**src/rtl/qaccel_pkg.sv**
```systemverilog
// Shared types and defaults for the quantum-core gate sequencer.
//   gate_type_t : 2-bit gate opcode
//   gate_cmd_t  : one queued gate command (type + 32-bit parameters)
//   seq_state_t : sequencer FSM states
package qaccel_pkg;

  typedef logic [1:0] gate_type_t;

  typedef struct packed {
    gate_type_t  gtype;
    logic [31:0] params;
  } gate_cmd_t;

  typedef enum logic [2:0] {
    S_IDLE,
    S_ISSUE,
    S_WAIT,
    S_DONE,
    S_ERROR
  } seq_state_t;

  localparam int unsigned DEFAULT_DEPTH   = 16;
  localparam int unsigned DEFAULT_TIMEOUT = 1024;

endpackage

```
**src/rtl/gate_cmd_fifo.sv**
```systemverilog
// Synchronous FIFO of gate commands.
//   clk, rst  : clock, synchronous active-high reset
//   push      : write push_cmd (accepted when not full, or when a pop frees
//               the slot in the same cycle)
//   pop       : drop the head entry (ignored when empty)
//   flush     : empty the FIFO; wins over push and pop
//   head      : combinational view of the oldest entry
//   count     : number of stored entries
//   empty/full: count == 0 / count == DEPTH
module gate_cmd_fifo
  import qaccel_pkg::*;
#(
  parameter int unsigned DEPTH = DEFAULT_DEPTH
) (
  input  logic                     clk,
  input  logic                     rst,
  input  logic                     push,
  input  gate_cmd_t                push_cmd,
  input  logic                     pop,
  input  logic                     flush,
  output gate_cmd_t                head,
  output logic [$clog2(DEPTH):0]   count,
  output logic                     empty,
  output logic                     full
);

  localparam int unsigned AW = $clog2(DEPTH);
  localparam int unsigned CW = AW + 1;
  localparam logic [CW-1:0] FULL_CNT = CW'(DEPTH);

  gate_cmd_t         mem [DEPTH];
  logic [AW-1:0]     rd_ptr;
  logic [AW-1:0]     wr_ptr;
  logic              do_push;
  logic              do_pop;

  assign empty   = (count == '0);
  assign full    = (count == FULL_CNT);
  assign head    = mem[rd_ptr];
  assign do_pop  = pop && !empty;
  assign do_push = push && (!full || do_pop);

  // Storage carries no reset; validity is tracked by the pointers.
  always_ff @(posedge clk) begin
    if (do_push && !flush) begin
      mem[wr_ptr] <= push_cmd;
    end
  end

  always_ff @(posedge clk) begin
    if (rst || flush) begin
      rd_ptr <= '0;
      wr_ptr <= '0;
      count  <= '0;
    end else begin
      if (do_push) begin
        wr_ptr <= wr_ptr + 1'b1;
      end
      if (do_pop) begin
        rd_ptr <= rd_ptr + 1'b1;
      end
      case ({do_push, do_pop})
        2'b10:   count <= count + 1'b1;
        2'b01:   count <= count - 1'b1;
        default: count <= count;
      endcase
    end
  end

endmodule

```
**src/rtl/gate_sequencer.sv**
```systemverilog
// Issues queued gate commands to the quantum core one at a time.
//   clk, rst         : clock, synchronous active-high reset
//   push_*           : command push interface into the internal FIFO
//   run, abort       : start a run (sampled in IDLE) / stop and flush
//   busy, done_pulse : status; done_pulse marks a normally completed run
//   error            : sticky WAIT timeout flag, cleared by the next run
//   gates_executed   : saturating count of gates completed in this run
//   fifo_count       : queued entries
//   last_result      : result_data captured during the latest WAIT
//   gate_start/type/params : one-cycle issue strobe and held command
//   gate_done, result_data, result_valid : core responses
module gate_sequencer
  import qaccel_pkg::*;
#(
  parameter int unsigned DEPTH   = DEFAULT_DEPTH,
  parameter int unsigned TIMEOUT = DEFAULT_TIMEOUT,
  parameter int unsigned CNT_W   = 16
) (
  input  logic                     clk,
  input  logic                     rst,
  input  logic                     push_valid,
  output logic                     push_ready,
  input  logic [1:0]               push_type,
  input  logic [31:0]              push_params,
  input  logic                     run,
  input  logic                     abort,
  output logic                     busy,
  output logic                     done_pulse,
  output logic                     error,
  output logic [CNT_W-1:0]         gates_executed,
  output logic [$clog2(DEPTH):0]   fifo_count,
  output logic [31:0]              last_result,
  output logic                     gate_start,
  output logic [1:0]               gate_type,
  output logic [31:0]              gate_params,
  input  logic                     gate_done,
  input  logic [31:0]              result_data,
  input  logic                     result_valid
);

  localparam int unsigned TW = (TIMEOUT > 1) ? $clog2(TIMEOUT) : 1;
  localparam logic [TW-1:0] TIMER_LAST = TW'(TIMEOUT - 1);

  seq_state_t        state;
  logic [TW-1:0]     timer;
  gate_cmd_t         push_cmd;
  gate_cmd_t         head_cmd;
  logic              fifo_push;
  logic              fifo_pop;
  logic              fifo_flush;
  logic              fifo_empty;
  logic              fifo_full;

  assign push_cmd   = '{gtype: push_type, params: push_params};
  assign push_ready = !abort && (!fifo_full || fifo_pop);
  assign fifo_push  = push_valid && push_ready;
  assign fifo_flush = abort || (state == S_ERROR);

  // The head is popped on the edge that enters ISSUE, so the same edge
  // loads gate_type/gate_params and a full FIFO can accept a push then.
  always_comb begin
    fifo_pop = 1'b0;
    if (!abort && !fifo_empty) begin
      if (state == S_IDLE && run) begin
        fifo_pop = 1'b1;
      end else if (state == S_WAIT && gate_done) begin
        fifo_pop = 1'b1;
      end
    end
  end

  gate_cmd_fifo #(
    .DEPTH (DEPTH)
  ) u_fifo (
    .clk      (clk),
    .rst      (rst),
    .push     (fifo_push),
    .push_cmd (push_cmd),
    .pop      (fifo_pop),
    .flush    (fifo_flush),
    .head     (head_cmd),
    .count    (fifo_count),
    .empty    (fifo_empty),
    .full     (fifo_full)
  );

  // Outputs are decoded from the next state so they line up with it.
  always_ff @(posedge clk) begin
    if (rst) begin
      state          <= S_IDLE;
      timer          <= '0;
      busy           <= 1'b0;
      done_pulse     <= 1'b0;
      error          <= 1'b0;
      gate_start     <= 1'b0;
      gate_type      <= '0;
      gate_params    <= '0;
      gates_executed <= '0;
      last_result    <= '0;
    end else begin
      gate_start <= 1'b0;
      done_pulse <= 1'b0;
      if (abort) begin
        state <= S_IDLE;
        busy  <= 1'b0;
      end else begin
        case (state)
          S_IDLE: begin
            if (run) begin
              gates_executed <= '0;
              error          <= 1'b0;
              busy           <= 1'b1;
              if (!fifo_empty) begin
                state       <= S_ISSUE;
                gate_start  <= 1'b1;
                gate_type   <= head_cmd.gtype;
                gate_params <= head_cmd.params;
              end else begin
                state      <= S_DONE;
                done_pulse <= 1'b1;
              end
            end
          end
          S_ISSUE: begin
            state <= S_WAIT;
            timer <= '0;
          end
          S_WAIT: begin
            timer <= timer + 1'b1;
            if (result_valid) begin
              last_result <= result_data;
            end
            // gate_done is checked first so a completion on the final
            // timer cycle still counts as success.
            if (gate_done) begin
              if (gates_executed != '1) begin
                gates_executed <= gates_executed + 1'b1;
              end
              if (!fifo_empty) begin
                state       <= S_ISSUE;
                gate_start  <= 1'b1;
                gate_type   <= head_cmd.gtype;
                gate_params <= head_cmd.params;
              end else begin
                state      <= S_DONE;
                done_pulse <= 1'b1;
              end
            end else if (timer == TIMER_LAST) begin
              state <= S_ERROR;
              error <= 1'b1;
            end
          end
          S_DONE: begin
            state <= S_IDLE;
            busy  <= 1'b0;
          end
          S_ERROR: begin
            state <= S_IDLE;
            busy  <= 1'b0;
          end
          default: begin
            state <= S_IDLE;
            busy  <= 1'b0;
          end
        endcase
      end
    end
  end

endmodule

```
**config.mk**
```make
export PLATFORM = ihp-sg13g2
export DESIGN_NAME = gate_sequencer
export DESIGN_NICKNAME = d
export VERILOG_FILES = /design/src/rtl/qaccel_pkg.sv /design/src/rtl/gate_cmd_fifo.sv /design/src/rtl/gate_sequencer.sv
export SDC_FILE = /design/constraint.sdc
export NUM_CORES = 1
export LEC_CHECK = 0
export BUFFER_PORTS_ARGS = -buffer_cell sg13g2_buf_4
export CAP_MARGIN = 10
export CORE_MARGIN = 20
export CORE_UTILIZATION = 46
export DETAILED_ROUTE_END_ITERATION = 8
export RECOVER_POWER = 100
export REMOVE_ABC_BUFFERS = 1
export SLEW_MARGIN = 0
export SYNTH_ARGS = -nofsm -noshare
export SYNTH_HDL_FRONTEND = slang
export SYNTH_SLANG_ARGS = --single-unit
```
**constraint.sdc**
```tcl
create_clock -name clk -period 2.6 [get_ports clk]
set_clock_uncertainty 0.2 [all_clocks]
set_input_delay 0.13 -clock clk [delete_from_list [all_inputs] [get_ports clk]]
set_output_delay 0.13 -clock clk [all_outputs]
set_load 0.05 [all_outputs]
```
# --- Word level (Yosys, flattened, before mapping) ---
# Memories as Yosys holds them, arrays and structs flattened. A register that Yosys moved wholly into a read port is not among the register bits.
# Index checks and enable logic that the tools add are counted.
totals:
  memories: 1
  out_inout_bits: 92
  elab_cells: 106
  ff_bits: 112
  mem_bits_rw: 544
op_classes:
  n_reduce_logical: 30
  add_sub_neg: 6
  eq_ne: 14
  mux: 40
  bitwise: 2
mem_list:
  columns: ["name", "depth", "width", "read_ports", "rd_ports_with_merged_regs", "wr", "line_no", "rtl"]
  rows:
  - ["u_fifo.mem", 16, 34, 1, 1, 1, "gate_cmd_fifo.sv:31", "gate_cmd_t mem [DEPTH];"]
op_table:
  columns: ["operator", "n"]
  rows:
  - ["two-way mux 32 bit", 3]
  - ["case mux 32 bit (2 select lines)", 1]
  - ["two-way mux 16 bit", 3]
  - ["case mux 16 bit (2 select lines)", 1]
  - ["case mux 10 bit (2 select lines)", 1]
  - ["adder 16 x 1 -> 16 bit, second input constant", 1]
  - ["inequality test 16 bit, second input constant", 1]
  - ["two-way mux 1 bit", 15]
  - ["adder 10 x 1 -> 10 bit, second input constant", 1]
  - ["equality test 10 bit, second input constant", 1]
  - ["case mux 5 bit (2 select lines)", 1]
  - ["AND reduction 5 bit", 2]
  - ["two-way mux 3 bit", 3]
  - ["case mux 3 bit (3 select lines)", 1]
  - ["adder 4 x 1 -> 4 bit, second input constant", 2]
  - ["logical AND 1 bit", 8]
  - ["two-way mux 2 bit", 4]
  - ["two-way mux 4 bit", 2]
  - ["case mux 1 bit (2 select lines)", 4]
  - ["inequality test 2 bit, second input constant", 3]
  - ["AND reduction 2 bit", 3]
  - ["nonzero test 2 bit", 3]
  - ["adder 5 x 1 -> 5 bit, second input constant", 1]
  - ["equality test 5 bit, second input constant", 1]
  - ["17 further kinds", 26]

# --- Logic depth before layout (Yosys ltp) ---
# Gate-level depths: netlist (run 1).
logic_depth:
  word_depth: 12
  ltp_mapped: 11
  ltp_nobuf: 5

# --- Cells and area by module ---
# From an unflattened synthesis (run 1), not the netlist that was laid out.
hier_totals:
  cells_unflattened: 2185
  hier_area_um2: 57627.6
by_module_without_submodules:
  columns: ["module", "seq_area_each_um2", "instances", "cells_per_inst", "area_each_um2"]
  rows:
  - ["gate_cmd_fifo", 27482.7, 1, 1656, 48824.7]
  - ["gate_sequencer", 4849.9, 1, 529, 8802.9]

# --- Worst setup path before layout (run 1) ---
# Ideal clock, no wire load.
synth_timing:
  path_type: "register to register"
  start: "reg u_fifo.count[2]"
  end: "mem u_fifo.mem[15][10] (netlist bit)"
  path_stages_with_launch: 12
  slack_ns: 0.722
  path_buffers: 6
  arrival_time_ns: 1.560
  cell_sequence: "dfrbpq_1 buf_4 nor4_2 and2_1 buf_8 a21o_2 buf_8 buf_16 or4_2 buf_16 buf_16 mux2_1"
synth_via:
  elab_chain_len: 11
  word_cells_on_any_way: 15
  classes_between: "eq/ne: 1; mux: 3; reduce/logical: 11"
synth_lines:
  columns: ["item", "line_no", "rtl"]
  rows:
  - ["start: declaration", "gate_cmd_fifo.sv:22", "output logic [$clog2(DEPTH):0] count,"]
  - ["start signal: assignment", "gate_cmd_fifo.sv:63", "2'b10: count <= count + 1'b1;"]
  - ["start signal: assignment", "gate_cmd_fifo.sv:64", "2'b01: count <= count - 1'b1;"]
  - ["start signal: assignment", "gate_cmd_fifo.sv:65", "default: count <= count;"]
  - ["logical NOT 5 bit", "gate_cmd_fifo.sv:37", "assign empty = (count == '0);"]
  - ["logical NOT 1 bit", "gate_cmd_fifo.sv:40, gate_sequencer.sv:63", null]
  - ["logical AND 1 bit", "gate_sequencer.sv:63", "if (!abort && !fifo_empty) begin"]
  - ["two-way mux 1 bit", "gate_sequencer.sv:63", null]
  - ["logical OR 1 bit", "gate_sequencer.sv:55", "assign push_ready = !abort && (!fifo_full || fifo_pop);"]
  - ["logical AND 1 bit", "gate_sequencer.sv:55", null]
  - ["logical AND 1 bit", "gate_sequencer.sv:56", "assign fifo_push = push_valid && push_ready;"]
  - ["logical AND 1 bit *", "gate_cmd_fifo.sv:41", "assign do_push = push && (!full || do_pop);"]
  - ["logical AND 1 bit *", "gate_cmd_fifo.sv:45", "if (do_push && !flush) begin"]
  - ["two-way mux 1 bit *", "gate_cmd_fifo.sv:45", null]
  - ["two-way mux 1 bit (implied by the code) *", "gate_cmd_fifo.sv:46", "mem[wr_ptr] <= push_cmd;"]
  - ["end: declaration", "gate_cmd_fifo.sv:31", null]
# Every way passes the cells marked *; elsewhere a longest branch is shown, timed or not.

# --- Worst setup path in the final report (run 1) ---
layout_timing:
  start: "reg u_fifo.count[0]"
  end: "mem u_fifo.mem[15][4] (netlist bit)"
# Same word-level chain as after synthesis.

==> flow_summary.ini, run 1 <==
[outcome]
status = finished with violations
violations = max-fanout violations

[final_layout]
num_antenna_cells = 0
drive_above_1_share = 0.0701
nFillCells = 6130
syn2layout_area_growth_pct = 19.3
final_nets = 3285

[global_routing]
grt_pass1_wl_mm = 163
grt_most_used_layer = Metal2
grt_usage = 0.0913
grtUsagemetal2 = 0.219
antenna_found_initial = 0
grt_pass1_vias = 20800
gr-usage-metal3 = 0.152
grt_max_degree = 17
overflow = 0
use_metal4 = 0.000951

[clock_tree]
clk_path_buf_depth = 3
cts_buffers = 100
cts_resized = 0
numClockSinks = 660
clk_latency_ns = 0.35
root_buffer = buf_16
clk_pin_slew_ns = 0.03
h-tree-depth = 4
cts_tree = done

[sta]
finalMaxSlewViolations = 0
relSlewSlack = 0.695
finalSetupViolCount = 0
setup_tns_ns = 0
fmax_mhz = 422
finalHoldViolCount = 0
tightest_slew_ns = 0.766
fin_crit_sh = 0.912
drv_fanout = 1
rsz0062_at_grt = false
final.min_clock_period_ns = 2.37
setup_slack_ns = 0.230

[power]
finalPower_w = 0.0251
vdd_drop_max_v = 0.00687
power_density_mw_per_mm2 = 368
p_leak_nw = 3870

[floorplanning]
nWellTaps = 0
dieWidth_microns = 392
die_h_microns = 392
rows = 92
ioPinCount = 165
initial_core_util = 0.467
core_sq_mm = 0.122
die-area_sq_mm = 0.154

[yosys]
yosysWarnings = 1
syn_avg_cell_area_sq_um = 26.5
synth_area_sq_mm = 0.0571
ys_ff_latch = 660
synth_top_cell_area_share = 0.566
ys_top_cells_by_area = dfrbpq_1 57%, mux2_1 17%, mux4_1 9.1%, buf_16 4.0%, buf_1 1.8%
syn_inst = 2156
yosysSeqAreaShare = 0.566
synth.distinct_cells = 39
synth_flop_cell = dfrbpq_1
synth_area_leader_cell = dfrbpq_1

[critical_path]
slowest_stage = nor4_1
crit_fanout = 7
cpPeakStageDelay_ns = 0.31
worstPathCellList = nor4_1, and2_1, a21o_1, buf_1, or4_2, buf_1, buf_1, mux2_1
critPathTopFamily = simple AND/OR/NAND/NOR gates
worstSetupStartpoint = u_fifo.count[0]$_SDFFE_PP0P_
crit_required_ns = 2.62
start_kind = register
reg2reg_setup_slack_ns = 0.23
crit_arrival_ns = 2.39
worstSetupPathType = reg -> reg
worstRegToRegCells = 8
cp-end-kind = register
crit_top_cell = buf_1
rr_endpoint = u_fifo.mem[15][4]$_DFFE_PP_
r2r_start = u_fifo.count[0]$_SDFFE_PP0P_
crit_cells = 8
cp-endpoint = u_fifo.mem[15][4]$_DFFE_PP_
path_buf_inv = 3

[place]
place.gp.congestion = 0.534
port_buffers = 164
dp_slack_ns = 0.0873
dp_hpwl_mm = 80.1

[run]
timing.max_cap.violations = 0

[min_path]
hold_class = reg -> reg

[detailed_routing]
route.metal4.wl_mm = 1.13
dr.pass1.iters = 4
first_iter_violations = 773
vias = 19100
via_per_inst = 5.91
antenna_left = 0
drc = 0
wl_per_cell_microns = 33.8
route.metal3.wl_mm = 50.2
drt_wl_total_mm = 109
wl_metal2_mm = 57.8
## sequential cells by signal, summed over array words and instances, names as in the netlist, named ones only
signal and count:
u_fifo.rd_ptr 4, gate_params 32, u_fifo.count 5, timer 10
error 1, u_fifo.mem 544, gate_type 2, gate_start 1
state 3, gates_executed 16, done_pulse 1, u_fifo.wr_ptr 4
busy 1, last_result 32
## cells in the final DEF, fill, tap and decap left out, types with 9 or more instances in the layout
cell type,count
mux4_1,136
buf_4,80
o21ai_1,27
buf_2,25
nand2_1,122
nand3_1,10
dfrbpq_1,660
dlygate4sd3_1,93
nand4_1,12
buf_1,361
nor4_1,17
tiehi,660
nor2_1,35
a21o_1,39
or2_1,9
buf_16,113
mux2_1,549
a22oi_1,75
or4_1,9
and2_1,17
inv_1,16
nor3_1,12
a21oi_1,104
## logic make-up after synthesis
group	count (synthesis)	share of synthesized area
simple gates	270	0.0433
other cells	1	0.000127
xor+xnor	8	0.00203
mux	686	0.266
flops	660	0.566
compound gates	248	0.0446
buf+inv	283	0.0782
## final cells by class
type	instances	area (sq um)	area share
sequential	660	32300	0.475
multi-input combinational	1212	20200	0.296
timing repair buffer	562	5600	0.0822
clock buffer	113	5130	0.0753
tie	660	4790	0.0703
inverter	16	87.1	0.00128
clock inverter	1	10.9	0.000160
## through the flow
step                cell area, sq um  std cells   util  hold slack, ns
CTS                            69100       3223  0.565         0.00691
finish                         68100       3224  0.557          0.0867
detailed placement             62400       3016  0.510          0.0864
global placement               62400       3016  0.510          0.0823
floorplan                      57500       2548      -         -0.0173
global route                   68100       3224  0.557          0.0427
## tightest hold or removal path: cells and delay by family, from the launching register on
family / cells / cell delay (ns)
compound gates: 1 / 0.05
buf+inv: 1 / 0.03
flops: 1 / 0.17
## synthesized netlist by cell type, drive strengths merged (10+ instances only)
library cell,n
nor2,36
mux2,550
buf,267
o21ai,27
and2,17
or4,10
a21oi,104
a22oi,75
dfrbpq,660
a21o,39
nand3,10
nand4,12
mux4,136
nor4,17
nand2,123
nor3,12
inv,16
## worst min path at each step
stage / from / depth (start not counted) / slack [ns] / endpoint
final: error$_SDFFE_PP0P_ / 2 / 0.09 / error$_SDFFE_PP0P_
after global routing: result_valid / 5 / 0.04 / last_result[10]$_SDFFE_PP0P_
after CTS: result_valid / 5 / 0.007 / last_result[29]$_SDFFE_PP0P_
after detailed placement: error$_SDFFE_PP0P_ / 2 / 0.09 / error$_SDFFE_PP0P_
after global placement: error$_SDFFE_PP0P_ / 2 / 0.08 / error$_SDFFE_PP0P_
after floorplan: rst / 1 / -0.02 / gate_params[0]$_SDFFE_PP0P_
## power by group
part / total [W] / internal, W / switching [W]
Clock: 0.00945 / 0.00630 / 0.00314
Combinational: 0.00104 / 0.000551 / 0.000486
Sequential: 0.0146 / 0.0144 / 0.000183
## repair_timing
action | in CTS | in global routing
endpoints found under the hold margin | 449 | 0
setup endpoints to repair | 0 | 33
setup buffers | 0 | 1
hold buffers | 93 | 0
## metal layers
metal,part of all wire,vias up
Metal1,-,9951
Metal2,0.53,8914
Metal3,0.46,201
Metal4,0.010,0
Metal5,0,-
Note: power is estimated with default switching activity, not from simulation.
==> run 2, diff against run 1 <==
Settings changed: CELL_PAD_IN_SITES_DETAIL_PLACEMENT from default to 1, CELL_PAD_IN_SITES_GLOBAL_PLACEMENT from default to 1, PLACE_DENSITY_LB_ADDON from default to 0.1.
==> run 2 against run 1 <==
Net effect:
- the run still ends with max-fanout violations unresolved
- cell area is 0.20% higher
- clock power barely moved
- non-clock buffer count grew 7
==> flow_summary.ini, run 2 (same netlist as run 1, synthesis figures left out) <==
[final_layout]
syn2layout_area_growth_pct = 19.5
num_antenna_cells = 0
final-instance-count-excl-fill = 3231
postLayoutCellArea_sq_mm = 0.0682
mostFrequentLayoutCells = 660 x dfrbpq_1, 660 x tiehi, 549 x mux2_1
drive_above_1_share = 0.0752
nFillCells = 7003
final_nets = 3292
largestRegisters = u_fifo.mem x544, gate_params x32, last_result x32
largest_reg_flops = 544
top_register = u_fifo.mem

[critical_path]
r2r_start = state[2]$_SDFFE_PP0P_
cp-endpoint = last_result[10]$_SDFFE_PP0P_
cp-end-kind = register
reg2reg_setup_slack_ns = 0.19
worstSetupStartpoint = state[2]$_SDFFE_PP0P_
critPathTopFamily = buffers and inverters
worstPathCellList = buf_1, or2_1, nor3_2, and2_1, buf_1, nand2_1, dlygate4sd3_1, a21oi_1, dlygate4sd3_1
rr_endpoint = last_result[10]$_SDFFE_PP0P_
cpPeakStageDelay_ns = 0.40
crit_fanout = 8
worstSetupPathType = reg -> reg
slowest_stage = dlygate4sd3_1
start_kind = register
crit_cells = 9
crit_arrival_ns = 2.44
crit_required_ns = 2.63
worstRegToRegCells = 9
path_buf_inv = 4

[sta]
rsz0062_at_grt = false
finalSetupViolCount = 0
setup_slack_ns = 0.190
fmax_mhz = 415
finalHoldViolCount = 0
tightest_slew_ns = 0.722
whs_ns = 0.0902
final.min_clock_period_ns = 2.41
relSlewSlack = 0.712
finalMaxSlewViolations = 0
drv_fanout = 1
fin_crit_sh = 0.927

[floorplanning]
initial_core_util = 0.467
dieWidth_microns = 392
ioPinCount = 165
die_h_microns = 392
nWellTaps = 0
core_sq_mm = 0.122
die-area_sq_mm = 0.154
rows = 92

[detailed_routing]
wl_per_cell_microns = 34.5
drc = 0
antenna_left = 0
dr.pass1.iters = 4
vias = 19100
drt_wl_total_mm = 112
first_iter_violations = 727
via_per_inst = 5.91

[place]
dp_slack_ns = 0.311
port_buffers = 164
dp_hpwl_mm = 82.6
dp.cells = 3026
postPlaceCellArea_sq_mm = 0.0625
place.gp.congestion = 0.513

[outcome]
violations = max-fanout violations
status = finished with violations

[power]
finalPower_w = 0.0251
p_leak_nw = 3600
power_density_mw_per_mm2 = 367
vdd_drop_max_v = 0.00640

[clock_tree]
numClockSinks = 660
clk_latency_ns = 0.35
cts_buffers = 100
post-cts-setup-buffers = 0
h-tree-depth = 4
cts_tree = done
clk_path_buf_depth = 3
root_buffer = buf_16
clk_pin_slew_ns = 0.03

[global_routing]
grt_pass1_vias = 21500
grt_usage = 0.0941
grt_max_degree = 17
overflow = 0
antenna_found_initial = 0
grt_pass1_wl_mm = 169

[run]
timing.max_cap.violations = 0

[min_path]
hold_class = reg -> reg
-- run 2: worst min-delay path by stage --
| stage | startpoint | end | slack (ns) | cells past startpoint |
|---|---|---|---|---|
| 2_1_floorplan | rst | gate_params[0]$_SDFFE_PP0P_ | -0.02 | 1 |
| 3_3_place_gp | error$_SDFFE_PP0P_ | error$_SDFFE_PP0P_ | 0.08 | 2 |
| 3_5_place_dp | gate_done | state[2]$_SDFFE_PP0P_ | 0.09 | 2 |
| 4_1_cts | result_valid | last_result[1]$_SDFFE_PP0P_ | 0.06 | 5 |
| 5_1_grt | result_data[16] | last_result[16]$_SDFFE_PP0P_ | 0.08 | 4 |
| 6_report | error$_SDFFE_PP0P_ | error$_SDFFE_PP0P_ | 0.09 | 2 |
-- run 2: what timing repair did --
| item | in CTS | in global routing |
|---|---|---|
| endpoints found under the hold margin | 474 | 0 |
| gates resized for setup | 0 | 1 |
| endpoints found under the setup margin | 0 | 1 |
| hold buffers | 91 | 0 |
-- run 2: per-layer routing --
| layer | part of all wire | routed length (microns) | up-vias | GRT usage |
|---|---|---|---|---|
| Metal3 | 0.45 | 50600 | 99 | 0.154 |
| Metal4 | 0.0048 | 539 | 0 | 0.000245 |
| Metal1 | - | - | 9966 | - |
| Metal5 | 0 | 0 | - | 0 |
| Metal2 | 0.54 | 60500 | 9034 | 0.229 |
-- run 2: final cells by class --
class                           count  area, sq um  area share
Tie cell                          660         4790      0.0702
Multi-Input combinational cell   1212        20200       0.296
Timing Repair Buffer              569         5690      0.0834
Clock buffer                      113         5130      0.0751
Inverter                           16         87.1     0.00128
Clock inverter                      1         10.9    0.000160
Sequential cell                   660        32300       0.474
-- run 2: power breakdown --
part           switching [W]  internal (W)
clock network        0.00314       0.00630
logic               0.000483      0.000553
registers           0.000184        0.0144
-- run 2: tightest hold or removal path: cells and delay by family (launching register included) --
kind,cells,cell delay [ns]
AO/OA/AOI/OAI,1,0.05
buffers and inverters,1,0.03
flip-flops,1,0.17
-- run 2: through the flow --
stage          TNS (ns)  utilization
6_report              0        0.558
5_1_grt               0        0.558
4_1_cts               0        0.565
3_5_place_dp          0        0.511
3_3_place_gp          0        0.511
2_1_floorplan   -228.58            -
==> run 3, diff against run 2 <==
Settings changed: CELL_PAD_IN_SITES_DETAIL_PLACEMENT 1 to 0.
==> run 3 against run 2 <==
Net effect:
- the flow still finishes with violations (max-fanout violations)
- power shrank 0.21%
- clock power about the same
- non-clock buffer count did not move
- final cell count stayed put
- routed wire length shrank 5.6%
- clock-buffer cell count did not move
==> flow_summary.ini, run 3 (same netlist as run 1, synthesis figures left out) <==
[outcome]
status = finished with violations
violations = max-fanout violations

[final_layout]
mostFrequentLayoutCells = 660 x dfrbpq_1, 660 x tiehi, 549 x mux2_1
drive_above_1_share = 0.0761
largest_reg_flops = 544
final-instance-count-excl-fill = 3231
largestRegisters = u_fifo.mem x544, gate_params x32, last_result x32
regArea_sq_mm = 0.0323
multiInputGateArea_sq_mm = 0.0202
num_antenna_cells = 0
nFillCells = 6083
final_nets = 3292
postLayoutCellArea_sq_mm = 0.0683
syn2layout_area_growth_pct = 19.6
top_register = u_fifo.mem

[critical_path]
crit_arrival_ns = 2.38
path_buf_inv = 4
worstSetupPathType = reg -> reg
r2r_start = state[2]$_SDFFE_PP0P_
cp-end-kind = register
crit_fanout = 8
worstRegToRegCells = 9
crit_required_ns = 2.63
slowest_stage = dlygate4sd3_1
rr_endpoint = last_result[10]$_SDFFE_PP0P_
reg2reg_setup_slack_ns = 0.25
cpPeakStageDelay_ns = 0.39
worstPathCellList = buf_1, or2_1, nor3_2, and2_1, buf_1, nand2_1, dlygate4sd3_1, a21oi_1, dlygate4sd3_1
start_kind = register
critPathTopFamily = buffers and inverters

[floorplanning]
ioPinCount = 165
dieWidth_microns = 392
die-area_sq_mm = 0.154
die_h_microns = 392
rows = 92
core_sq_mm = 0.122
initial_core_util = 0.467
nWellTaps = 0

[global_routing]
antenna_found_initial = 0
overflow = 0
grt_max_degree = 17
grt_pass1_vias = 20700
grt_pass1_wl_mm = 159
grt_usage = 0.0888

[clock_tree]
clk_latency_ns = 0.35
clk_pin_slew_ns = 0.03
clk_path_buf_depth = 3
cts_tree = done
h-tree-depth = 4
numClockSinks = 660
post-cts-setup-buffers = 0
root_buffer = buf_16
cts_buffers = 100

[sta]
rsz0062_at_grt = false
fin_crit_sh = 0.905
fmax_mhz = 425
final.min_clock_period_ns = 2.35
finalSetupViolCount = 0
finalMaxSlewViolations = 0
finalHoldViolCount = 0
tightest_slew_ns = 0.704
drv_fanout = 1
relSlewSlack = 0.719

[detailed_routing]
route.metal3.wl_mm = 49.6
drc = 0
route.metal4.wl_microns = 454
drt_wl_total_mm = 105
vias = 18700
dr.pass1.iters = 4
wl_metal2_mm = 55.2
first_iter_violations = 666
antenna_left = 0
via_per_inst = 5.77
wl_per_cell_microns = 32.6

[min_path]
whs_path_depth = 2
hold_class = reg -> reg
whs_endpoint = error$_SDFFE_PP0P_
hp-start = error$_SDFFE_PP0P_

[place]
dp.cells = 3026
place.gp.congestion = 0.513
port_buffers = 164
dp_hpwl_mm = 78.4
postPlaceCellArea_sq_mm = 0.0625

[power]
power_density_mw_per_mm2 = 366
p_leak_nw = 3870
vdd_drop_max_v = 0.00690

[run]
timing.max_cap.violations = 0
==> run 3: changes by cell type in the layout (fill, tap and decap cells not counted) <==
cell / before / now
a21o_2: 0 / 1
nor4_1: 14 / 15
buf_8: 6 / 9
nor4_2: 3 / 2
buf_1: 357 / 354
a21o_1: 39 / 38
==> run 3: through the flow <==
step	util	TNS [ns]	setup WS, ns	hold WS, ns	total power, W
floorplan	-	-228.58	-2.40	-0.0173	0.0152
global placement	0.511	0	0.370	0.0802	0.0156
detailed placement	0.511	0	0.360	0.0865	0.0156
CTS	0.565	0	0.0534	0.0526	0.0251
global route	0.558	0	0.0586	0.0650	0.0256
finish	0.558	0	0.247	0.0881	0.0250
==> run 3: cell type report <==
cell class,count,area share
clock buffers,113,0.0751
clock inverters,1,0.000159
inverters,16,0.00128
multi-input cells,1212,0.296
flip-flops and latches,660,0.474
tie cells,660,0.0702
repair buffers,569,0.0841
==> run 3: worst max-delay path by stage <==
stage / startpoint / to / slack (ns) / depth (start not counted)
floorplan: register / gate_params[11]$_SDFFE_PP0P_ / -2.40 / 4
global placement: u_fifo.count[0]$_SDFFE_PP0P_ / u_fifo.mem[14][5]$_DFFE_PP_ / 0.37 / 8
detailed placement: u_fifo.count[0]$_SDFFE_PP0P_ / u_fifo.mem[13][7]$_DFFE_PP_ / 0.36 / 8
CTS: state[2]$_SDFFE_PP0P_ / last_result[10]$_SDFFE_PP0P_ / 0.05 / 9
global route: u_fifo.count[0]$_SDFFE_PP0P_ / u_fifo.mem[15][26]$_DFFE_PP_ / 0.06 / 7
finish: state[2]$_SDFFE_PP0P_ / last_result[10]$_SDFFE_PP0P_ / 0.25 / 9
==> run 3: metal layers <==
metal / vias up / part of all wire / global-route usage
Metal5: - / 0 / 0
Metal4: 0 / 0.0043 / 0
Metal3: 91 / 0.47 / 0.150
Metal2: 8610 / 0.52 / 0.210
Metal1: 9956 / - / -
==> run 3: worst reg2reg max path, stage delays in order, from the launching register on <==
cell           delay [ns]
dfrbpq_1             0.20
buf_1                0.16
or2_1                0.17
nor3_2               0.23
and2_1               0.22
buf_1                0.14
nand2_1              0.07
dlygate4sd3_1        0.39
a21oi_1              0.07
dlygate4sd3_1        0.38
==> run 3: repair_timing <==
action,in CTS,in global routing
resized for setup,0,1
endpoints found under the hold margin,475,0
hold buffers,91,0
setup endpoints to repair,0,1
==> run 3: where the power goes <==
| part | switching [W] | internal (W) |
|---|---|---|
| logic | 0.000465 | 0.000553 |
| clock network | 0.00311 | 0.00630 |
| registers | 0.000180 | 0.0144 |
| total | 0.00376 | 0.0212 |
